[src/rtl/mem_dump_uart_pkg.sv]
// rtl/mem_dump_uart_pkg.sv - shared state encodings and UART framing constants for the RAM dump engine
package mem_dump_uart_pkg;

    localparam int UART_BITS           = 10;
    localparam int DEFAULT_HALF_PERIOD = 433;

    typedef enum logic [2:0] {
        ST_IDLE,
        ST_READ,
        ST_WAIT,
        ST_SEND,
        ST_FIN,
        ST_DONE,
        ST_DRAIN
    } dump_state_t;

    function automatic logic [7:0] word_byte(input logic [31:0] word, input logic [1:0] idx);
        return word[{idx, 3'b000} +: 8];
    endfunction

endpackage

[src/rtl/mem_dump_uart_tx.sv]
// rtl/mem_dump_uart_tx.sv - 8N1 byte serializer with valid/ready byte input and shared baud divider
module mem_dump_uart_tx
    import mem_dump_uart_pkg::*;
#(
    parameter int COUNTER_MSB = 9,
    parameter int HALF_PERIOD = DEFAULT_HALF_PERIOD
) (
    input  logic       clk,
    input  logic       rst_n,
    input  logic [7:0] s_data,
    input  logic       s_valid,
    output logic       s_ready,
    output logic       tx
);

    localparam int                 CW        = COUNTER_MSB + 1;
    localparam logic [CW-1:0]      BIT_LAST  = CW'(2 * HALF_PERIOD + 1);
    localparam logic [CW-1:0]      STOP_LAST = CW'(2 * HALF_PERIOD);
    localparam logic [3:0]         STOP_IDX  = 4'(UART_BITS - 1);

    logic                 active;
    logic [UART_BITS-1:0] frame;
    logic [3:0]           bit_idx;
    logic [CW-1:0]        baud;
    logic                 bit_end;

    // The stop bit is one cycle short here; the idle cycle that follows completes it,
    // so a byte accepted in that cycle starts exactly on the stop-bit boundary.
    assign bit_end = (bit_idx == STOP_IDX) ? (baud == STOP_LAST) : (baud == BIT_LAST);
    assign s_ready = !active;
    assign tx      = active ? frame[0] : 1'b1;

    always_ff @(posedge clk or negedge rst_n) begin
        if (!rst_n) begin
            active  <= 1'b0;
            frame   <= '1;
            bit_idx <= '0;
            baud    <= '0;
        end else if (!active) begin
            if (s_valid) begin
                active  <= 1'b1;
                frame   <= {1'b1, s_data, 1'b0};
                bit_idx <= '0;
                baud    <= '0;
            end
        end else if (bit_end) begin
            baud  <= '0;
            frame <= {1'b1, frame[UART_BITS-1:1]};
            if (bit_idx == STOP_IDX) begin
                active <= 1'b0;
            end else begin
                bit_idx <= bit_idx + 4'd1;
            end
        end else begin
            baud <= baud + CW'(1);
        end
    end

endmodule

[src/rtl/mem_dump_uart.sv]
// rtl/mem_dump_uart.sv - reads a RAM word range and streams it LSB-first over a UART TX line
module mem_dump_uart
    import mem_dump_uart_pkg::*;
#(
    parameter int ADDR_WIDTH  = 12,
    parameter int COUNTER_MSB = 9,
    parameter int HALF_PERIOD = DEFAULT_HALF_PERIOD
) (
    input  logic                  clk,
    input  logic                  rst_n,
    input  logic                  start,
    input  logic [ADDR_WIDTH-1:0] startAddr,
    input  logic [ADDR_WIDTH-1:0] wordCount,
    input  logic                  abort,
    output logic [ADDR_WIDTH-1:0] memAddr,
    output logic                  memEn,
    input  logic [31:0]           memData,
    output logic                  uartTx,
    output logic                  busy,
    output logic                  done
);

    dump_state_t           state, next_state;
    logic [ADDR_WIDTH-1:0] cur;
    logic [ADDR_WIDTH:0]   remaining;
    logic [1:0]            byte_idx;
    logic [31:0]           word_buf;
    logic                  s_valid, s_ready, accept, last_byte, last_word, launch;

    assign accept    = s_valid && s_ready;
    assign last_byte = accept && (byte_idx == 2'd3);
    assign last_word = (remaining == (ADDR_WIDTH + 1)'(1));
    assign launch    = (state == ST_IDLE) && start && !abort;
    assign memAddr   = cur;

    always_ff @(posedge clk or negedge rst_n) begin
        if (!rst_n) begin
            state <= ST_IDLE;
        end else begin
            state <= next_state;
        end
    end

    always_comb begin
        next_state = state;
        case (state)
            ST_IDLE:  if (launch) next_state = ST_READ;
            ST_READ:  next_state = ST_WAIT;
            ST_WAIT:  next_state = ST_SEND;
            ST_SEND:  if (last_byte) next_state = last_word ? ST_FIN : ST_READ;
            ST_FIN:   if (s_ready) next_state = ST_DONE;
            ST_DONE:  next_state = ST_IDLE;
            ST_DRAIN: if (s_ready) next_state = ST_IDLE;
            default:  next_state = ST_IDLE;
        endcase
        // Abort only stops new bytes; DRAIN lets the frame on the line finish cleanly.
        if (abort && (state inside {ST_READ, ST_WAIT, ST_SEND, ST_FIN})) begin
            next_state = ST_DRAIN;
        end
    end

    always_comb begin
        memEn   = (state == ST_READ);
        busy    = (state != ST_IDLE);
        done    = (state == ST_DONE);
        s_valid = (state == ST_SEND) && !abort;
    end

    always_ff @(posedge clk or negedge rst_n) begin
        if (!rst_n) begin
            cur       <= '0;
            remaining <= '0;
            byte_idx  <= '0;
            word_buf  <= '0;
        end else begin
            if (launch) begin
                cur       <= startAddr;
                remaining <= (wordCount == '0) ? {1'b1, {ADDR_WIDTH{1'b0}}} : {1'b0, wordCount};
            end
            if (state == ST_WAIT) begin
                word_buf <= memData;
                byte_idx <= '0;
            end
            if (accept) begin
                byte_idx <= byte_idx + 2'd1;
            end
            if (last_byte && !last_word) begin
                cur       <= cur + ADDR_WIDTH'(1);
                remaining <= remaining - (ADDR_WIDTH + 1)'(1);
            end
        end
    end

    mem_dump_uart_tx #(
        .COUNTER_MSB (COUNTER_MSB),
        .HALF_PERIOD (HALF_PERIOD)
    ) u_tx (
        .clk     (clk),
        .rst_n   (rst_n),
        .s_data  (word_byte(word_buf, byte_idx)),
        .s_valid (s_valid),
        .s_ready (s_ready),
        .tx      (uartTx)
    );

endmodule

[config.mk]
export PLATFORM = ihp-sg13g2
export DESIGN_NAME = mem_dump_uart
export DESIGN_NICKNAME = d
export VERILOG_FILES = /design/src/rtl/mem_dump_uart_pkg.sv /design/src/rtl/mem_dump_uart_tx.sv /design/src/rtl/mem_dump_uart.sv
export SDC_FILE = /design/constraint.sdc
export NUM_CORES = 1
export LEC_CHECK = 0
export ABC_AREA = 1
export BUFFER_PORTS_ARGS = -buffer_cell sg13g2_buf_2
export CAP_MARGIN = 40
export CORE_AREA = 25 25 171 174
export CTS_CLUSTER_DIAMETER = 60
export CTS_CLUSTER_SIZE = 5
export DETAILED_ROUTE_END_ITERATION = 7
export DIE_AREA = 0 0 196 199
export GPL_TIMING_DRIVEN = 0
export SETUP_SLACK_MARGIN = 0.05
export SLEW_MARGIN = 20
export SYNTH_ARGS = -nofsm -noshare
export SYNTH_HDL_FRONTEND = slang
export SYNTH_HIERARCHICAL = 1
export SYNTH_SLANG_ARGS = --single-unit
[constraint.sdc]
create_clock -name clk -period 2.4 [get_ports clk]
set_input_delay 0.36 -clock clk [delete_from_list [all_inputs] [get_ports clk]]
set_output_delay 0.36 -clock clk [all_outputs]
set_load 0.03 [all_outputs]
[ihp-sg13g2_excerpts/config.mk]
# From ihp-sg13g2/config.mk (excerpt)
# The design's config.mk overrides what is set with ?=.
export DONT_USE_CELLS += \
sg13g2_lgcp_1 \
sg13g2_sighold \
sg13g2_slgcp_1 \
sg13g2_dfrbp_2
export MIN_ROUTING_LAYER    ?= Metal2
export MAX_ROUTING_LAYER    ?= Metal5
[ihp-sg13g2_excerpts/tech.lef]
# From ihp-sg13g2/lef/sg13g2_tech.lef (excerpt)
LAYER Metal1
  TYPE ROUTING ;
  DIRECTION HORIZONTAL ;
  PITCH 0.42 ;
  WIDTH 0.16 ;
END Metal1
LAYER Metal2
  TYPE ROUTING ;
  DIRECTION VERTICAL ;
  PITCH 0.48 ;
  WIDTH 0.20 ;
END Metal2
LAYER Metal3
  TYPE ROUTING ;
  DIRECTION HORIZONTAL ;
  PITCH 0.42 ;
  WIDTH 0.20 ;
END Metal3
LAYER Metal4
  TYPE ROUTING ;
  DIRECTION VERTICAL ;
  PITCH 0.48 ;
  WIDTH 0.20 ;
END Metal4
LAYER Metal5
  TYPE ROUTING ;
  DIRECTION HORIZONTAL ;
  PITCH 0.42 ;
  WIDTH 0.20 ;
END Metal5
# From ihp-sg13g2/lef/sg13g2_stdcell.lef (excerpt)
SITE CoreSite
  CLASS CORE ;
  SIZE 0.48 BY 3.78 ;
END CoreSite
[ihp-sg13g2_excerpts/setRC.tcl]
# From ihp-sg13g2/setRC.tcl (excerpt)
# Resistance in kohm and capacitance in pF, per um of wire. Final timing uses extracted values instead.
set_layer_rc -layer Metal2 -resistance 2.53519E-03 -capacitance 1.69121E-04
set_layer_rc -layer Metal3 -resistance 1.54329E-03 -capacitance 1.82832E-04
set_layer_rc -layer Metal4 -resistance 6.31424E-04 -capacitance 1.66454E-04
set_layer_rc -layer Metal5 -resistance 6.84051E-04 -capacitance 8.57431E-05
set_wire_rc -signal -resistance 2.07259E-03 -capacitance 1.73072E-04
set_wire_rc -clock -resistance 2.48603E-03 -capacitance 1.44812E-04
[ihp-sg13g2_excerpts/cells.lib]
/* Excerpt of the cell library that the flow read, with its values unchanged. It holds, for a
   selection of cell families, the type with the most instances after synthesis of the first run.
   Some cells of the worst setup path after synthesis of the first run are included. Delay tables
   are given for some arcs of that path, cut to the rows and columns near its slews and loads. The
   other tables are samples, cut to their first index points. Other cells, attributes and tables are
   omitted. */
/* ihp-sg13g2/lib/sg13g2_stdcell_typ_1p20V_25C.lib */
library (sg13g2_stdcell_typ_1p20V_25C) {
  delay_model : table_lookup;
  capacitive_load_unit (1,pf);
  leakage_power_unit : "1pW";
  time_unit : "1ns";
  voltage_unit : "1V";
  nom_temperature : 25;
  nom_voltage : 1.2;
  operating_conditions (sg13g2_stdcell_typ_1p20V_25C) {
    process : 1;
    temperature : 25;
    voltage : 1.2;
  }
  lu_table_template (TIMING_DELAY_7x7ds1) {
    variable_1 : input_net_transition;
    variable_2 : total_output_net_capacitance;
  }
  power_lut_template (passive_POWER_7x1ds1) {
    variable_1 : input_transition_time;
  }
  cell (sg13g2_dfrbpq_1) {
    area : 48.9888;
    cell_leakage_power : 510.516;
    pin (Q) {
      direction : "output";
      function : "IQ";
      timing () {
        related_pin : "CLK";
        timing_sense : non_unate;
        timing_type : rising_edge;
        cell_rise (TIMING_DELAY_7x7ds1) {
          index_1 ("0.0186, 0.0966");
          index_2 ("0.039, 0.0648, 0.108");
          values ( \
            "0.264872, 0.336742, 0.456284", \
            "0.303134, 0.374646, 0.494267" \
          );
        }
      }
    }
    pin (CLK) {
      direction : "input";
      capacitance : 0.00276968;
      rise_capacitance : 0.00296935;
      fall_capacitance : 0.00253673;
      internal_power () {
        rise_power (passive_POWER_7x1ds1) {
          index_1 ("0.0186, 0.0966, 0.174");
          values ( \
            "0.0110468, 0.0106605, 0.0106869" \
          );
        }
      }
    }
    pin (D) {
      direction : "input";
      capacitance : 0.00141962;
      rise_capacitance : 0.00140953;
      fall_capacitance : 0.00142972;
    }
    pin (RESET_B) {
      direction : "input";
      capacitance : 0.00508666;
      rise_capacitance : 0.00509659;
      fall_capacitance : 0.00507838;
    }
    ff (IQ,IQN) {
      clear : "RESET_B'";
      clocked_on : "CLK";
      next_state : "D";
    }
  }
  cell (sg13g2_nand2_1) {
    area : 7.2576;
    cell_leakage_power : 81.2456;
    pin (Y) {
      direction : "output";
      function : "!(A*B)";
    }
    pin (A) {
      direction : "input";
      capacitance : 0.00288593;
      rise_capacitance : 0.00292764;
      fall_capacitance : 0.00284422;
    }
    pin (B) {
      direction : "input";
      capacitance : 0.00297812;
      rise_capacitance : 0.00309603;
      fall_capacitance : 0.0028602;
    }
  }
  cell (sg13g2_nand2_2) {
    area : 10.8864;
    pin (Y) {
      direction : "output";
      function : "!(A*B)";
      timing () {
        related_pin : "A";
        timing_sense : negative_unate;
        timing_type : combinational;
        cell_rise (TIMING_DELAY_7x7ds1) {
          index_1 ("0.0186, 0.0966, 0.174");
          index_2 ("0.001, 0.0468");
          values ( \
            "0.0204448, 0.0866931", \
            "0.0389719, 0.129352", \
            "0.0479238, 0.162963" \
          );
        }
        cell_fall (TIMING_DELAY_7x7ds1) {
          index_1 ("0.0186, 0.0966, 0.174, 0.3294");
          index_2 ("0.001, 0.0468");
          values ( \
            "0.027759, 0.128487", \
            "0.0486642, 0.169885", \
            "0.0604594, 0.205843", \
            "0.0763355, 0.262417" \
          );
        }
      }
    }
    pin (A) {
      direction : "input";
      capacitance : 0.00559162;
      rise_capacitance : 0.00568422;
      fall_capacitance : 0.00549903;
    }
    pin (B) {
      direction : "input";
      capacitance : 0.00571313;
      rise_capacitance : 0.00595231;
      fall_capacitance : 0.00547395;
    }
  }
  cell (sg13g2_nand3_1) {
    area : 9.072;
    pin (Y) {
      direction : "output";
      function : "!(A*B*C)";
      timing () {
        related_pin : "A";
        timing_sense : negative_unate;
        timing_type : combinational;
        cell_fall (TIMING_DELAY_7x7ds1) {
          index_1 ("0.0186, 0.0966, 0.174, 0.3294");
          index_2 ("0.001, 0.0234");
          values ( \
            "0.0439296, 0.180243", \
            "0.0694206, 0.217081", \
            "0.0856332, 0.252329", \
            "0.108146, 0.311207" \
          );
        }
      }
    }
    pin (A) {
      direction : "input";
      capacitance : 0.00287977;
      rise_capacitance : 0.00291574;
      fall_capacitance : 0.0028438;
    }
    pin (B) {
      direction : "input";
      capacitance : 0.00300949;
      rise_capacitance : 0.00311491;
      fall_capacitance : 0.00290407;
    }
    pin (C) {
      direction : "input";
      capacitance : 0.00297917;
      rise_capacitance : 0.00310025;
      fall_capacitance : 0.00285809;
    }
  }
  cell (sg13g2_nor2_1) {
    area : 7.2576;
    cell_leakage_power : 82.9235;
    pin (Y) {
      direction : "output";
      function : "!(A+B)";
    }
    pin (A) {
      direction : "input";
      capacitance : 0.00304068;
      rise_capacitance : 0.00301218;
      fall_capacitance : 0.00306918;
    }
    pin (B) {
      direction : "input";
      capacitance : 0.00291906;
      rise_capacitance : 0.00299277;
      fall_capacitance : 0.00284534;
    }
  }
  cell (sg13g2_nor3_2) {
    area : 16.3296;
    pin (Y) {
      direction : "output";
      function : "!(A+B+C)";
      timing () {
        related_pin : "C";
        timing_sense : negative_unate;
        timing_type : combinational;
        cell_rise (TIMING_DELAY_7x7ds1) {
          index_1 ("0.0186, 0.0966, 0.174, 0.3294, 0.6408");
          index_2 ("0.001, 0.0468");
          values ( \
            "0.0462979, 0.253526", \
            "0.0695274, 0.282839", \
            "0.0837911, 0.313448", \
            "0.103388, 0.372808", \
            "0.131708, 0.469908" \
          );
        }
      }
    }
    pin (A) {
      direction : "input";
      capacitance : 0.00575969;
      rise_capacitance : 0.00569391;
      fall_capacitance : 0.00582547;
    }
    pin (B) {
      direction : "input";
      capacitance : 0.0057518;
      rise_capacitance : 0.00575015;
      fall_capacitance : 0.00575344;
    }
    pin (C) {
      direction : "input";
      capacitance : 0.00557185;
      rise_capacitance : 0.00574315;
      fall_capacitance : 0.00540054;
    }
  }
  cell (sg13g2_o21ai_1) {
    area : 9.072;
    cell_leakage_power : 126.64;
    pin (Y) {
      direction : "output";
      function : "!((A1+A2)*B1)";
    }
    pin (A1) {
      direction : "input";
      capacitance : 0.00337155;
      rise_capacitance : 0.00346418;
      fall_capacitance : 0.00327892;
    }
    pin (A2) {
      direction : "input";
      capacitance : 0.0033406;
      rise_capacitance : 0.00352754;
      fall_capacitance : 0.00315366;
    }
    pin (B1) {
      direction : "input";
      capacitance : 0.00320963;
      rise_capacitance : 0.00329962;
      fall_capacitance : 0.00311964;
    }
  }
}
; Yosys cells after proc, flatten, opt, wreduce, memory -nomap -nowiden
; Cells that the tools add are included.
[totals]
regBits = 87
latchBits = 0
ramBits = 0
rom_bits = 0
input_bits = 60
output_inout_bits = 16
memories = 0
[classes]
n_addsub = 5
mul = 0
div = 0
order_cmp = 0
n_eq_ne = 17
n_shift = 1
n_mux = 30
n_bitwise = 0
n_reduce_logical = 20
[op_table]
columns = cell, n
row1 = 10-bit two-way mux, 6
row2 = 13-bit two-way mux, 3
row3 = 32-bit by 6-bit indexed part select with 8-bit output, 1
row4 = 12-bit two-way mux, 2
row5 = 10-bit == test (second input constant), 2
row6 = 3-bit two-way mux, 6
row7 = 3-bit one-hot mux with 6 select lines, 1
row8 = 4-bit two-way mux, 4
row9 = 13-bit by 1-bit == test with 1-bit output (second input constant), 1
row10 = 13-bit by 1-bit subtractor with 13-bit output (second input constant), 1
row11 = 12-bit by 1-bit adder with 12-bit output (second input constant), 1
row12 = 12-bit logical NOT, 1
row13 = 10-bit by 1-bit adder with 10-bit output (second input constant), 1
row14 = 3-bit == test (second input constant), 3
row15 = 1-bit logical AND, 7
row16 = 3-bit by 2-bit == test with 1-bit output (second input constant), 2
row17 = 1-bit two-way mux, 6
row18 = 3-bit by 2-bit inequality test with 1-bit output (second input constant), 2
row19 = 3-bit inequality test (second input constant), 2
row20 = 2-bit nonzero test, 3
row21 = 4-bit by 1-bit adder with 4-bit output (second input constant), 1
row22 = 4-bit == test (second input constant), 1
row23 = 2-bit two-way mux, 2
row24 = 2-bit inequality test (second input constant), 2
row25 = other kinds (10), 12

; Logic depth before layout (Yosys ltp)
; Gate-level depths: netlist of the first run.
[depth]
depth_word = 7
ltp_mapped = 13
ltp_nobuf = 12

; Modules after synthesis
; Netlist of the first run, hierarchy kept.
[by_module_without_submodules]
columns = mod, n_inst, cells_per_inst, area_per_inst_um2, seq_area_each_um2
row1 = mem_dump_uart, 1, 357, 5947.0, 3037.3
row2 = mem_dump_uart_tx, 1, 162, 2438.6, 1175.7

; Least setup slack after synthesis of the first run
; Ideal clock, no wire load.
[synth_path]
path_type = flip-flop to flip-flop
from = reg cur[0] (netlist: memAddr[0])
to = reg cur[11] (netlist: memAddr[11])
setup_ns = 0.119
arrival_ns = 1.180
t_required_ns = 2.281
slack_ns = 1.101
stages_incl_launch_ff = 10
period_less_slack_ns = 1.299
path_cell_list = dfrbpq_1 > nand2_2 > nor3_2 > nand4_1 > nor3_2 > nand3_1 > nand2_2 > nand2_2 > nand2_2 > nand2_2
[synth_between]
elab_chain_len = 2
[synth_lines]
columns = item, line
row1 = "start, declared", mem_dump_uart.sv:24  ; logic [ADDR_WIDTH-1:0] cur;
row2 = "start signal, assigned", mem_dump_uart.sv:77  ; cur <= startAddr;
row3 = "start signal, assigned", mem_dump_uart.sv:88  ; cur <= cur + ADDR_WIDTH'(1);
row4 = 12-bit by 1-bit adder with 12-bit output, mem_dump_uart.sv:88
row5 = 12-bit two-way mux, mem_dump_uart.sv:87  ; if (last_byte && !last_word) begin
; Every way passes these cells.
; A chain may end at the register's enable or synchronous reset.

; Final worst setup path of the first run
[layout_path]
from = reg u_tx.active
to = reg remaining[8]
[layout_between]
elab_chain_len = 5
[layout_lines]
columns = item, line
row1 = "start, declared", mem_dump_uart_tx.sv:21  ; logic active;
row2 = "start signal, assigned", mem_dump_uart_tx.sv:35  ; active <= 1'b0;
row3 = "start signal, assigned", mem_dump_uart_tx.sv:41  ; active <= 1'b1;
row4 = "start signal, assigned", mem_dump_uart_tx.sv:50  ; active <= 1'b0;
row5 = 1-bit logical NOT *, mem_dump_uart_tx.sv:30  ; assign s_ready = !active;
row6 = via s_ready, mem_dump_uart.sv:28  ; logic s_valid, s_ready, accept, last_byte, last_word, launch;
row7 = 1-bit logical AND *, mem_dump_uart.sv:30  ; assign accept = s_valid && s_ready;
row8 = 1-bit logical AND *, mem_dump_uart.sv:31  ; assign last_byte = accept && (byte_idx == 2'd3);
row9 = 1-bit logical AND *, mem_dump_uart.sv:87
row10 = 13-bit two-way mux or 2-bit nonzero test (tied branches), -
row11 = "end signal, assigned", mem_dump_uart.sv:78  ; remaining <= (wordCount == '0) ? {1'b1, {ADDR_WIDTH{1'b0}}} : {1'b0, wordCount};
row12 = "end signal, assigned", mem_dump_uart.sv:89  ; remaining <= remaining - (ADDR_WIDTH + 1)'(1);
row13 = "end, declared", mem_dump_uart.sv:25  ; logic [ADDR_WIDTH:0] remaining;
; The timed path passes the listed nets; every way through them passes the cells marked *.

; The excerpt's cells in the synthesized netlist of the first run
[synth_cell_usage]
columns = cell, n, area_um2
row1 = dfrbpq_1, 86, 4213.0
row2 = nand2_1, 63, 457.2
row3 = o21ai_1, 50, 453.6
row4 = nor2_1, 48, 348.4
row5 = nand2_2, 33, 359.3
row6 = nand3_1, 22, 199.6
row7 = nor3_2, 6, 98.0
row8 = types not in the excerpt (23), 211, 2256.5
row9 = all cells, 519, 8385.6

; Cell delays on the worst setup path before layout of the first run
; Ideal clock, no wire load.
[synth_path_start]
path_type = flip-flop to flip-flop
launch_clk_at_ns = 0.0000
[synth_path_arcs]
columns = cell, pins, edge_in_out, in_slew_ns, output_load_pF, cell_delay_ns, out_arrival_ns
row1 = dfrbpq_1, CLK->Q, rise->rise, 0.0000, 0.0453, 0.2732, 0.2732
row2 = nand2_2, A->Y, rise->fall, 0.1907, 0.0111, 0.0952, 0.3684
row3 = nor3_2, C->Y, fall->rise, 0.0725, 0.0171, 0.1365, 0.5049
row4 = nand4_1, A->Y, rise->fall, 0.1469, 0.0164, 0.2298, 0.7347
row5 = nor3_2, C->Y, fall->rise, 0.2217, 0.0116, 0.1458, 0.8805
row6 = nand3_1, A->Y, rise->fall, 0.1352, 0.0084, 0.1291, 1.0095
row7 = nand2_2, A->Y, fall->rise, 0.1093, 0.0092, 0.0574, 1.0669
row8 = nand2_2, A->Y, rise->fall, 0.0458, 0.0055, 0.0456, 1.1125
row9 = nand2_2, A->Y, fall->rise, 0.0340, 0.0057, 0.0314, 1.1439
row10 = nand2_2, A->Y, rise->fall, 0.0444, 0.0014, 0.0357, 1.1796
[synth_capture]
arrival_ns = 1.1796
t_required_ns = 2.2807
slack_ns = 1.1011

==> results.txt, run 1 <==
Setup repair after global routing left no endpoint under its margin. The horizontal die dimension is slightly below 200 um. The routed wire length is approximately 18000 um. The pin count of the biggest net entering global routing is 17. The effective utilization at floorplan is 0.391. The master cell of the clock root buffer is buf_8. The worst setup path is captured at a flip-flop. 0 antenna diodes ended up in the layout. The total congestion overflow is 0. The headroom to the max-slew limit came out at 0.866. The sequential cell area fraction in the yosys report came out at 0.502. In this run the power density over the cells is around 570 nW/um^2. The count of vias placed by the detailed router is between 3000 and 4000.

The sum of negative setup slack came out at 0 ps. The total of warnings raised by yosys is 4. The final routed DRC violation total came out at 0. The final RePlAce weighted congestion came out at approximately 0.53. After the first detailed-routing iteration, the DRC count stood at ~260. The design received a total of 0 well taps at floorplan.

The checks that failed: fanout limit. The cell family with the largest share of critical-path delay is buffers and inverters. The count of H-tree levels built during CTS is 4. The netlist uses 30 different library cells. The max-fanout violation count was 1. The endpoint of the worst hold path is word_buf[30]. Counting every instance in the synthesized netlist gives between 500 and 600. The cell area after placement came out at ~9300 sq um.

During placement, the flow inserted port buffers numbering 75. The largest total area in the synthesized netlist belongs to dfrbpq_1. The first global-routing pass estimated about 28000 um of wire. The number of buffers added by the clock tree synthesis step is 17. Of the post-synthesis cell area, the dominant cell type holds 0.502. In this run, synthesis produced a sequential element count of 86. The static leakage power came out at 0.772 uW. After detailed routing, the number of vias per cell comes to around 6.1. The count of clock tree sinks is between 80 and 90. The clock period minus worst slack came out at 2110 ps. After detailed routing, the average wire length per cell comes to 27.3 um. The final-stage net count came out at 708.

The count of cells in the finished layout, fillers not included, comes to roughly 660. The layout cell share with drive strength beyond 1 came out at 0.245. The final hold slack is roughly 250 ps. In this run the remaining antenna-violating nets after routing total 0. Fill cells in the final layout number between 1000 and 1500. The startpoint identified for the worst hold timing path is memData[30]. The total iterations of the first detailed-routing run came out at 4.

The number of cells after detailed placement came out at 629. The worst hold path belongs to the class primary input to flip-flop. The estimated wirelength of the detail-placed design is 14300 um. The final number of hold-violating endpoints came out at 0. After synthesis, the cell types taking the most area are dfrbpq_1, mux2_1, nand2_1, o21ai_1, nand2_2.

The max-capacitance violation count is 0. At the later pin of the worst-skew pair, clock insertion delay measures 300 ps. The share of the cycle needed by the critical path after routing is 0.878. The area of the core came out at 21400 sq um. The aggregate global-route resource usage came out at 0.0637. STA classifies the critical path startpoint as a flip-flop. In this run the critical register-to-register path is launched from u_tx/active. The count of standard-cell rows is 39.

The combined buffer and inverter count along the critical path is 10. The area used by multi-input combinational logic is between 3000 and 4000 sq um. The actual transition at the worst max-transition pin is approximately 340 ps. Data arrives at the worst endpoint at between 2000 and 2500 ps. The initial antenna violation count came to 0. Synthesis produced a netlist with a net count of around 580. The height of the chip is just under 200 um. The worst-case IR drop observed on VDD is 6700 uV. Counting stages on the worst path, the most repeated cell is buf_1.

The run finished, with violations left. The fmax came out at about 470 MHz. The number of hold-repair buffers added at the cts stage came out at 0. The worst setup path category is flip-flop to flip-flop. The number of slew-limit violations in the final report is 0. The clock transition at the registers of the reported paths is 30 ps.

The number of global-route vias before repair came to 4155. The largest individual stage delay along the critical path comes from the cell buf_1. The final instance area is about 10000 sq um. The full die area is roughly 40000 sq um.

The worst setup slack for register-to-register paths is approximately 290 ps. The post-synthesis cell area came out at between 8000 and 9000 sq um. For the worst setup path, the data required time is approximately 2600 ps. Counting along the longest clock path gives a buffer depth of 2. Compared with the post-synthesis result, the final layout area differs by 20.7%.

The maximum clock skew at final layout came out at 13.5 ps. The worst hold path cell count is 2. Pin placement for this block handled 76 I/O pins. The signal on the critical path passes through inv_1, buf_1, buf_1, buf_1, nand2_2, nor2_2, nand2_1, buf_4, buf_1, inv_4, buf_2, buf_8, buf_1, nand2_1, a21oi_1, a21oi_1. In this run the critical register-to-register path is captured at remaining[8].

The total of endpoints with negative setup slack in the final report came out at 0. The synthesized area per cell is 16.2 sq um. The largest fanout on the critical path came out at 8. In this design, the stage delay of the slowest critical-path cell is approximately 200 ps.

The depth of the worst register-to-register path is 16. The total setup buffers inserted after CTS came out at 0. The register area came out at about 4200 sq um.

The TritonCTS clock tree is done.
==> cells in the mapped netlist <==
cell type / n
nand2_1: 63
nand4_1: 3
buf_1: 10
o21ai_1: 50
inv_2: 3
nand3_1: 22
buf_2: 1
xnor2_1: 6
mux2_1: 32
nor3_1: 7
nor2b_2: 2
inv_1: 41
a22oi_1: 15
a21o_1: 3
nand2b_1: 15
dfrbpq_1: 86
nand2_2: 33
nor4_1: 4
nor3_2: 6
nand3b_1: 4
a21oi_1: 32
nor2_1: 48
a21oi_2: 2
nor2b_1: 9
inv_4: 2
nand2b_2: 1
buf_8: 4
buf_4: 3
xor2_1: 1
nor2_2: 11
==> metrics by stage <==
step	worst slack, ps	total power [uW]	utilization
finish	293	5750	0.472
global route	68.5	6030	0.472
CTS	158	5780	0.472
detailed placement	175	4290	0.435
global placement	676	4220	0.423
floorplan	1100	3880	-
==> cells in the final DEF, fill, tap and decap left out, types with 6 or more instances in the layout <==
master    count
dfrbpq_1     86
buf_1        44
buf_2        77
nand2_2      33
o21ai_1      50
a21oi_1      32
buf_16       16
inv_1        51
nor2_1       48
nor3_1        7
mux2_1       32
nor3_2        6
nand2b_1     15
xnor2_1       6
nor2b_1       9
nor2_2       11
a22oi_1      15
nand2_1      63
nand3_1      22
==> logic make-up after synthesis <==
group,after synthesis,synth area share
AO/OA/AOI/OAI,102,0.116
XOR/XNOR,7,0.0121
buffers and inverters,64,0.0580
flip-flops,86,0.502
multiplexers,32,0.0692
AND/OR/NAND/NOR,228,0.242
==> how the worst max path moves through the flow <==
stage / startpoint / end / slack, ps / cells past startpoint
after floorplan: memAddr[0] / memAddr[11] / 1100 / 9
after global placement: rst_n / word_buf[12] / 680 / 1
after detailed placement: u_tx/active / remaining[4] / 170 / 16
after CTS: u_tx/active / remaining[4] / 160 / 16
after global routing: u_tx/active / remaining[4] / 70 / 16
final: u_tx/active / remaining[8] / 290 / 16
==> timing repair <==
item                       4_1_cts  5_1_grt
hold endpoints to repair         0        0
resized for setup                0        1
setup endpoints to repair        0        6
==> flip-flops by register name, summed over array words and instances (netlist names) <==
register / flops
word_buf: 32
remaining: 13
memAddr: 12
u_tx/baud: 10
u_tx/frame: 9
u_tx/bit_idx: 4
state: 3
byte_idx: 2
u_tx/active: 1
==> report_power, final <==
part | switching (uW) | total (uW) | internal, uW
Sequential | 252 | 2960 | 2710
Clock | 459 | 1470 | 1010
Combinational | 686 | 1320 | 630
Total | 1400 | 5750 | 4350
==> layout make-up <==
class	instances	area share
flip-flops and latches	86	0.416
multi-input cells	369	0.364
repair buffers	110	0.0925
clock buffers	17	0.0740
inverters	46	0.0263
plain buffers	18	0.0217
clock inverters	10	0.00538
==> routing by layer <==
metal / track usage / wire length [um] / vias up
Metal4: 0 / 367 / 0
Metal3: 0.0985 / 7860 / 63
Metal1: - / - / 2068
Metal5: 0 / 0 / -
Metal2: 0.164 / 9700 / 1846
(Power assumes the default switching activity.)
==> run 2, diff against run 1 <==
--- a/config.mk
+++ b/config.mk
@@ -8,15 +8,15 @@
 export ABC_AREA = 1
 export BUFFER_PORTS_ARGS = -buffer_cell sg13g2_buf_2
 export CAP_MARGIN = 40
-export CORE_AREA = 25 25 171 174
+export CORE_AREA = 25 25 168 171
+export CTS_BUF_LIST = sg13g2_buf_16
 export CTS_CLUSTER_DIAMETER = 60
 export CTS_CLUSTER_SIZE = 5
 export DETAILED_ROUTE_END_ITERATION = 7
-export DIE_AREA = 0 0 196 199
+export DIE_AREA = 0 0 193 196
 export GPL_TIMING_DRIVEN = 0
 export SETUP_SLACK_MARGIN = 0.05
 export SLEW_MARGIN = 20
 export SYNTH_ARGS = -nofsm -noshare
 export SYNTH_HDL_FRONTEND = slang
-export SYNTH_HIERARCHICAL = 1
 export SYNTH_SLANG_ARGS = --single-unit
==> results.txt, run 2 <==
Outcome: complete, but fails checks (unchanged). Violations in the final reports: fanout limit (unchanged). The proportion of netlist area held by the largest area contributor was 0.523 (was 0.502).

The total setup buffers inserted after CTS is 0 (unchanged). The number of vias per cell came out at 6.11 (was 6.06). The clock transition at the registers of the reported paths is 20 ps (was 30 ps). The final routed DRC violation total came out at 0 (unchanged). The flip-flop count of the largest register, all copies and words added is 32 (unchanged).

The final number of hold-violating endpoints is 0 (unchanged). The full die area came to 37800 sq um (was 39000 sq um). The worst IR drop on VDD is 17000 uV (was 6700 uV). The initial antenna violation count came out at 0 (unchanged).

The total congestion overflow came out at 0 (unchanged). The total of fill cells in the finished design came to 1193 (was 1269). The final-stage net count came out at 684 (was 708). The arrival time reported for the critical path endpoint is 1950 ps (was 2270 ps).

The final cell count without fillers is 632 (was 656). The sequential cell area fraction in the yosys report came out at 0.523 (was 0.502). The static leakage power is 0.733 uW (was 0.772 uW). The number of hold-repair buffers added at the cts stage came out at 0 (unchanged).

The count of vias placed by the detailed router is 3863 (was 3977). The number of buffer cells added on primary ports is 75 (unchanged). The total of endpoints with negative setup slack in the final report is 0 (unchanged).

The distinct cell type count after synthesis came out at 30 (unchanged). Main area contributors after synthesis: dfrbpq_1, mux2_1, o21ai_1, nand2_1, inv_1 (was dfrbpq_1, mux2_1, nand2_1, o21ai_1, nand2_2). The capturing element type of the critical path is a flip-flop (unchanged). The critical path launch point type is a flip-flop (unchanged). RSZ-0062 raised after global routing: no (unchanged). The average wire per standard cell is 27.2 um (was 27.3 um).

The synthesized area per cell is 16.2 sq um (about the same). The effective utilization at floorplan was 0.394 (was 0.391). The number of global-route vias before repair is 4049 (was 4155). The number of buffers added by the clock tree synthesis step came out at 17 (unchanged). The count of clock tree sinks is 86 (unchanged).

The max-fanout violation count came out at 1 (unchanged). The area used by multi-input combinational logic is 3240 sq um (was 3690 sq um). The number of cells after detailed placement came to 605 (was 629).

The remaining antenna violation count is 0 (unchanged). The headroom to the max-slew limit came out at 0.855 (was 0.866). The leading area contributor after synthesis was dfrbpq_1 (unchanged). The path class of the lowest-slack min-delay path was flip-flop to flip-flop (was primary input to flip-flop). The register area is 4210 sq um (unchanged).

The wire length of the first global-routing pass is 26900 um (was 28100 um). The number of flip-flops and latches in the synthesized netlist is 86 (unchanged). The share of the cycle needed by the critical path after routing is 0.777 (was 0.878). The clock insertion delay at the later pin of the skew report is 210 ps (was 300 ps). The initial detailed-routing violation count is 253 (was 263). The buffer levels on the longest clock path came out at 2 (unchanged).

The fmax came out at 536 MHz (was 475 MHz). The maximum clock skew at final layout came to 4.51 ps (was 13.5 ps). The smallest setup slack after layout came out at 535 ps (was 293 ps).

The worst endpoint required time is 2480 ps (was 2560 ps). The count of standard-cell rows came out at 38 (was 39). The largest fanout on the critical path is 8 (unchanged).

The total of warnings raised by yosys was 1 (was 4). The total power consumption of the routed design came out at 6140 uW (was 5750 uW). The pre-CTS setup slack was 496 ps (was 175 ps). The clock period minus worst slack came out at 1860 ps (was 2110 ps). The cell with the most instances after synthesis is dfrbpq_1 (unchanged). The number of slew-limit violations in the final report came out at 0 (unchanged).

The actual transition at the worst max-transition pin came out at 364 ps (was 335 ps). The TritonCTS clock tree is done (unchanged). The post-synthesis net count is 558 (was 579). The total iterations of the first detailed-routing run came out at 7 (was 4).

The well tap count is 0 (unchanged). The post-synthesis cell area came out at 8060 sq um (was 8390 sq um). Most frequent cells after synthesis: dfrbpq_1, inv_1, nand2_1 (was dfrbpq_1, nand2_1, o21ai_1). The final hold slack is 288 ps (was 253 ps). The antenna diode instance count is 0 (unchanged).

The layout cell share with drive strength beyond 1 is 0.203 (was 0.245). The worst setup path category is flip-flop to flip-flop (unchanged). The dominant synthesized flop cell is dfrbpq_1 (unchanged).

The height of the chip came out at 196 um (was 199 um). The leading cell type in the layout, fill and taps excluded is dfrbpq_1 (unchanged). Top library cells by usage in the layout, fill and taps aside: dfrbpq_1, buf_2, inv_1 (was dfrbpq_1, buf_2, nand2_1). The master cell of the clock root buffer is buf_16 (was buf_8). The horizontal die dimension is 193 um (was 196 um). The total of cells resized after clock tree synthesis came out at 0 (unchanged). The area of the core came out at 20500 sq um (was 21400 sq um). The largest register by flop count is word_buf (unchanged). The power per standard cell area came out at 627 nW/um^2 (was 568 nW/um^2). The count of H-tree levels built during CTS came to 4 (unchanged). The max-capacitance violation count is 0 (unchanged). The number of cells produced by synthesis is 498 (was 519). The estimated wirelength of the detail-placed design is 13700 um (was 14300 um). The post-synthesis to final-layout area growth came out at 21.6% (was 20.7%). The routed wire length is 17200 um (was 17900 um). The pin count of the biggest net entering global routing is 17 (unchanged). The total I/O pin count is 76 (unchanged). The sum of negative setup slack came out at 0 ps (unchanged). The aggregate global-route resource usage came out at 0.0626 (was 0.0637). The final RePlAce weighted congestion is 0.538 (was 0.530).
==> run 2: cell count changes in the layout (fill, tap and decap cells not counted), sizes merged, moves of 2 or more <==
cell / previous run / this run
nand2: 96 / 72
inv: 56 / 77
nor2: 59 / 38
a22oi: 15 / 25
nand2b: 16 / 7
o21ai: 50 / 55
mux2: 32 / 28
nor2b: 11 / 7
buf: 145 / 142
nand3b: 4 / 1
nor3: 13 / 16
a221oi: 0 / 2
nand4: 3 / 5
nor4: 4 / 2
==> run 2: final cells by class <==
cell class,count,share of cell area
flip-flops and latches,86,0.430
clock inverters,10,0.00556
plain buffers,18,0.0228
multi-input cells,327,0.331
inverters,67,0.0389
repair buffers,107,0.0931
clock buffers,17,0.0787
==> run 2: power breakdown <==
group	total [uW]	internal [uW]	switching (uW)
logic	1530	684	841
clock network	1500	1030	470
registers	3110	2850	259
==> run 2: worst max-delay path, cell delays in order (launching register included) <==
cell      delay, ps
dfrbpq_1        220
inv_1            70
nor2_2           80
nand2_2          60
nor2_2           90
nand2_2         110
nor2_2          110
nand2_2         150
inv_8            40
buf_1           200
nor2_2           90
inv_2           110
buf_8           100
buf_1           190
a22oi_1         110
==> run 2: logic make-up after synthesis <==
family | after synthesis | share of synthesized area
compound gates | 121 | 0.147
xor+xnor | 7 | 0.0126
buf+inv | 85 | 0.0750
flops | 86 | 0.523
mux | 28 | 0.0630
simple gates | 171 | 0.180
==> run 2: layer usage <==
metal	up-vias	GRT usage	wire length, um
Metal4	2	0	393
Metal2	1780	0.154	9060
Metal3	73	0.101	7740
Metal5	-	0	3
Metal1	2008	-	-
==> run 2: path summary, 6_finish.rpt <==
kind	start	endpoint	slack (ps)	depth (start not counted)
max	state[1]	memAddr[7]	540	14
min	u_tx.baud[8]	u_tx.baud[8]	290	2
max reg2reg	state[1]	memAddr[7]	540	14
min reg2reg	u_tx.baud[8]	u_tx.baud[8]	290	2
max in group asynchronous	rst_n	word_buf[27]	1160	5
min in group asynchronous	rst_n	remaining[5]	520	2
==> run 2: metrics by stage <==
step / utilization / cell area, sq um
final: 0.478 / 9800
after global routing: 0.478 / 9800
after CTS: 0.478 / 9800
after detailed placement: 0.438 / 8970
after global placement: 0.427 / 8740
after floorplan: - / 8060
==> run 3, diff against run 2 <==
--- a/config.mk
+++ b/config.mk
@@ -5,15 +5,15 @@
 export SDC_FILE = /design/constraint.sdc
 export NUM_CORES = 1
 export LEC_CHECK = 0
-export ABC_AREA = 1
+export ABC_AREA = 0
 export BUFFER_PORTS_ARGS = -buffer_cell sg13g2_buf_2
 export CAP_MARGIN = 40
-export CORE_AREA = 25 25 168 171
+export CORE_AREA = 25 25 171 174
 export CTS_BUF_LIST = sg13g2_buf_16
 export CTS_CLUSTER_DIAMETER = 60
 export CTS_CLUSTER_SIZE = 5
 export DETAILED_ROUTE_END_ITERATION = 7
-export DIE_AREA = 0 0 193 196
+export DIE_AREA = 0 0 196 199
 export GPL_TIMING_DRIVEN = 0
 export SETUP_SLACK_MARGIN = 0.05
 export SLEW_MARGIN = 20
==> constraint.sdc (replaced) <==
create_clock -name clk -period 1.5 [get_ports clk]
set_input_delay 0.225 -clock clk [delete_from_list [all_inputs] [get_ports clk]]
set_output_delay 0.225 -clock clk [all_outputs]
set_load 0.03 [all_outputs]
==> results.txt, run 3 <==
The depth of the worst register-to-register path came out at 9 (was 14). The startpoint of the most critical register-to-register path is remaining[6] (was state[1]). The static leakage power was 0.761 uW (was 0.733 uW). The layout cell share with drive strength beyond 1 is 0.237 (was 0.203).

The final cell count without fillers is 625 (was 632). The initial detailed-routing violation count came out at 180 (was 253). The proportion of synthesized area in mux cells is 0.127 (was 0.0630). Most frequent cells after synthesis: dfrbpq_1, o21ai_1, mux2_1 (was dfrbpq_1, inv_1, nand2_1).

The post-synthesis cell area is 8400 sq um (was 8060 sq um). The max-fanout violation count is 1 (unchanged). Outcome: complete, but fails checks (unchanged). Top library cells by usage in the layout, fill and taps aside: buf_2, dfrbpq_1, buf_1 (was dfrbpq_1, buf_2, inv_1). The launch point of the worst path is remaining[6] (was state[1]). The number of flip-flops and latches in the synthesized netlist came to 86 (unchanged). The flip-flop count of the largest register, all copies and words added came out at 32 (unchanged). The sequential cell area fraction in the yosys report came out at 0.502 (was 0.523). The arrival time reported for the critical path endpoint came to 1530 ps (was 1950 ps). The post-route core utilization came to 0.491 (was 0.478).

The max-capacitance violation count is 0 (unchanged). The antenna diode instance count is 0 (unchanged). The worst setup slack for register-to-register paths came out at 70 ps (was 540 ps). The initial antenna violation count came out at 0 (unchanged). The post-synthesis share of cell area spent on and, or, nand and nor gates is 0.183 (was 0.180). The cell type of the slowest stage on the worst timing path is nor4_2 (was dfrbpq_1). The worst setup path category is flip-flop to flip-flop (unchanged). The estimated wirelength of the detail-placed design came out at 13500 um (was 13700 um).

The TritonCTS clock tree is done (unchanged). The final routed DRC violation total is 0 (unchanged). The worst endpoint required time came out at 1600 ps (was 2480 ps). The distinct cell type count after synthesis is 35 (was 30). The power per standard cell area is 976 nW/um^2 (was 627 nW/um^2). The buffer levels on the longest clock path is 2 (unchanged).

RSZ-0062 raised after global routing: yes (was no). The fmax came out at 699 MHz (was 536 MHz). The largest register by flop count is word_buf (unchanged). The wire length of the first global-routing pass is 26900 um (about the same). The height of the chip is 199 um (was 196 um). The total of warnings raised by yosys was 1 (unchanged). The count of standard-cell rows came out at 39 (was 38). The number of global-route vias before repair came out at 4070 (was 4049). The clock transition at the registers of the reported paths is 20 ps (about the same). The post-synthesis to final-layout area growth came out at 25.4% (was 21.6%). The final-stage net count is 677 (was 684). The final instance area came out at 10500 sq um (was 9800 sq um).

The effective utilization at floorplan came out at 0.392 (was 0.394). The full die area is 39000 sq um (was 37800 sq um). The clock period minus worst slack is 1430 ps (was 1860 ps). The number of buffers added by the clock tree synthesis step is 17 (unchanged). The worst IR drop on VDD came out at 11100 uV (was 17000 uV).

The count of clock tree sinks came out at 86 (unchanged). The aggregate global-route resource usage is 0.0598 (was 0.0626). The leading area contributor after synthesis is dfrbpq_1 (unchanged). The capturing element type of the critical path is a flip-flop (unchanged). The well tap count came out at 0 (unchanged). The number of buffer cells added on primary ports came to 75 (unchanged). The number of cells after detailed placement is 578 (was 605). The proportion of netlist area held by the largest area contributor came out at 0.502 (was 0.523).

The pin count of the biggest net entering global routing is 17 (unchanged). The cell area after placement came out at 9350 sq um (was 8970 sq um). The fraction of the mapped netlist area in compound gates came to 0.119 (was 0.147).

The share of the cycle needed by the critical path after routing came out at 0.954 (was 0.777). The number of slew-limit violations in the final report is 0 (unchanged). The critical path launch point type is a flip-flop (unchanged).

The worst hold path cell count is 2 (unchanged). The endpoint of the worst-slack reg-to-reg timing path was remaining[6] (was memAddr[7]). The combined buffer and inverter count along the critical path came to 4 (was 6).

The average wire per standard cell was 28.0 um (was 27.2 um). The path class of the lowest-slack min-delay path is primary input to flip-flop (was flip-flop to flip-flop). The endpoint of the worst hold path is word_buf[15] (was u_tx.baud[8]). The post-synthesis net count is 526 (was 558). The total of endpoints with negative setup slack in the final report is 0 (unchanged). The delay contributed by the slowest stage of the critical path is 230 ps (was 220 ps). The largest fanout on the critical path is 6 (was 8).

The area of the core came out at 21400 sq um (was 20500 sq um). CP Cell Sequence: nor4_2, and4_1, buf_2, o21ai_1, buf_8, buf_16, buf_2, o21ai_1, a21o_1 (was inv_1, nor2_2, nand2_2, nor2_2, nand2_2, nor2_2, nand2_2, inv_8, buf_1, nor2_2, inv_2, buf_8, buf_1, a22oi_1). The dominant combinational cell family by area after synthesis was simple AND/OR/NAND/NOR gates (unchanged). The count of vias placed by the detailed router came out at 3945 (was 3863). Main area contributors after synthesis: dfrbpq_1, mux2_1, o21ai_1, mux4_1, nor2_1 (was dfrbpq_1, mux2_1, o21ai_1, nand2_1, inv_1). The dominant synthesized flop cell is dfrbpq_1 (unchanged). Violations in the final reports: fanout limit (unchanged).

The number of cells produced by synthesis came out at 466 (was 498). The headroom to the max-slew limit came out at 0.877 (was 0.855). The share of the synthesized netlist area taken by xor and xnor gates is 0.00691 (was 0.0126). The count of H-tree levels built during CTS came out at 4 (unchanged). The cell family with the largest share of critical-path delay is simple AND/OR/NAND/NOR gates (was buffers and inverters).

The maximum clock skew at final layout came out at 6.39 ps (was 4.51 ps). The total congestion overflow is 0 (unchanged). The final RePlAce weighted congestion is 0.515 (was 0.538). The routed wire length was 17500 um (was 17200 um). The master cell of the clock root buffer is buf_16 (unchanged).

The clock insertion delay at the later pin of the skew report came out at 220 ps (was 210 ps). The remaining antenna violation count came out at 0 (unchanged). The number of vias per cell is 6.31 (was 6.11). The hold path startpoint was memData[15] (was u_tx.baud[8]).

The horizontal die dimension was 196 um (was 193 um). The cell with the most instances after synthesis is dfrbpq_1 (unchanged). The synthesized area per cell is 18.0 sq um (was 16.2 sq um). The final number of hold-violating endpoints came to 0 (unchanged). The total iterations of the first detailed-routing run was 4 (was 7).

The actual transition at the worst max-transition pin was 309 ps (was 364 ps). The total power consumption of the routed design is 10300 uW (was 6140 uW). The leading cell type in the layout, fill and taps excluded is buf_2 (was dfrbpq_1). The total I/O pin count came out at 76 (unchanged).
-- run 3: metal layers --
metal / vias to the layer above / wire [um] / track usage / share of wire
Metal5: - / 0 / 0 / 0
Metal4: 0 / 551 / 0.00355 / 0.031
Metal3: 89 / 7440 / 0.0919 / 0.42
Metal2: 1817 / 9530 / 0.151 / 0.54
Metal1: 2039 / - / - / -
-- run 3: worst max path at each step --
stage / to / slack, ps / cells after the start
after floorplan: memAddr[1] / 230 / 9
after global placement: word_buf[7] / -80 / 1
after detailed placement: remaining[11] / -340 / 11
after CTS: memAddr[6] / 70 / 10
after global routing: memAddr[6] / -10 / 10
final: remaining[6] / 70 / 9
-- run 3: layout make-up --
type | instances | area [sq um]
clock buffers | 17 | 771
clock inverters | 10 | 54.4
fillers | 1184 | 10900
repair buffers | 132 | 1250
flip-flops and latches | 86 | 4210
multi-input cells | 315 | 3710
plain buffers | 34 | 367
inverters | 31 | 169
-- run 3: where the power goes --
part | internal, uW | switching (uW) | total [uW]
sequential | 4590 | 475 | 5060
combinational | 1480 | 1360 | 2840
clock | 1650 | 726 | 2380
-- run 3: what timing repair did --
| item | CTS | global route |
|---|---|---|
| pin swaps | 5 | 15 |
| endpoints found under the setup margin | 50 | 59 |
| hold buffers | 0 | 0 |
| setup buffers | 5 | 15 |
| resized for setup | 17 | 24 |
-- run 3: cells by family (layout without fill, tap and decap cells) --
| family | after synthesis | after routing |
|---|---|---|
| AOI/OAI and AO/OA | 99 | 99 |
| buffers and inverters | 65 | 224 |
| DFF | 86 | 86 |
| muxes | 50 | 50 |
| xor gates and xnor gates | 4 | 4 |
| and+or+nand+nor | 162 | 162 |
-- run 3: through the flow --
step / hold slack [ps] / TNS [ps] / setup WS, ps
final: 199 / 0 / 68.6
after floorplan: 277 / 0 / 229
after global routing: 170 / -14.9 / -14.9
after detailed placement: 302 / -6030 / -344
after CTS: 163 / 0 / 66.0
after global placement: 294 / -3900 / -82.4
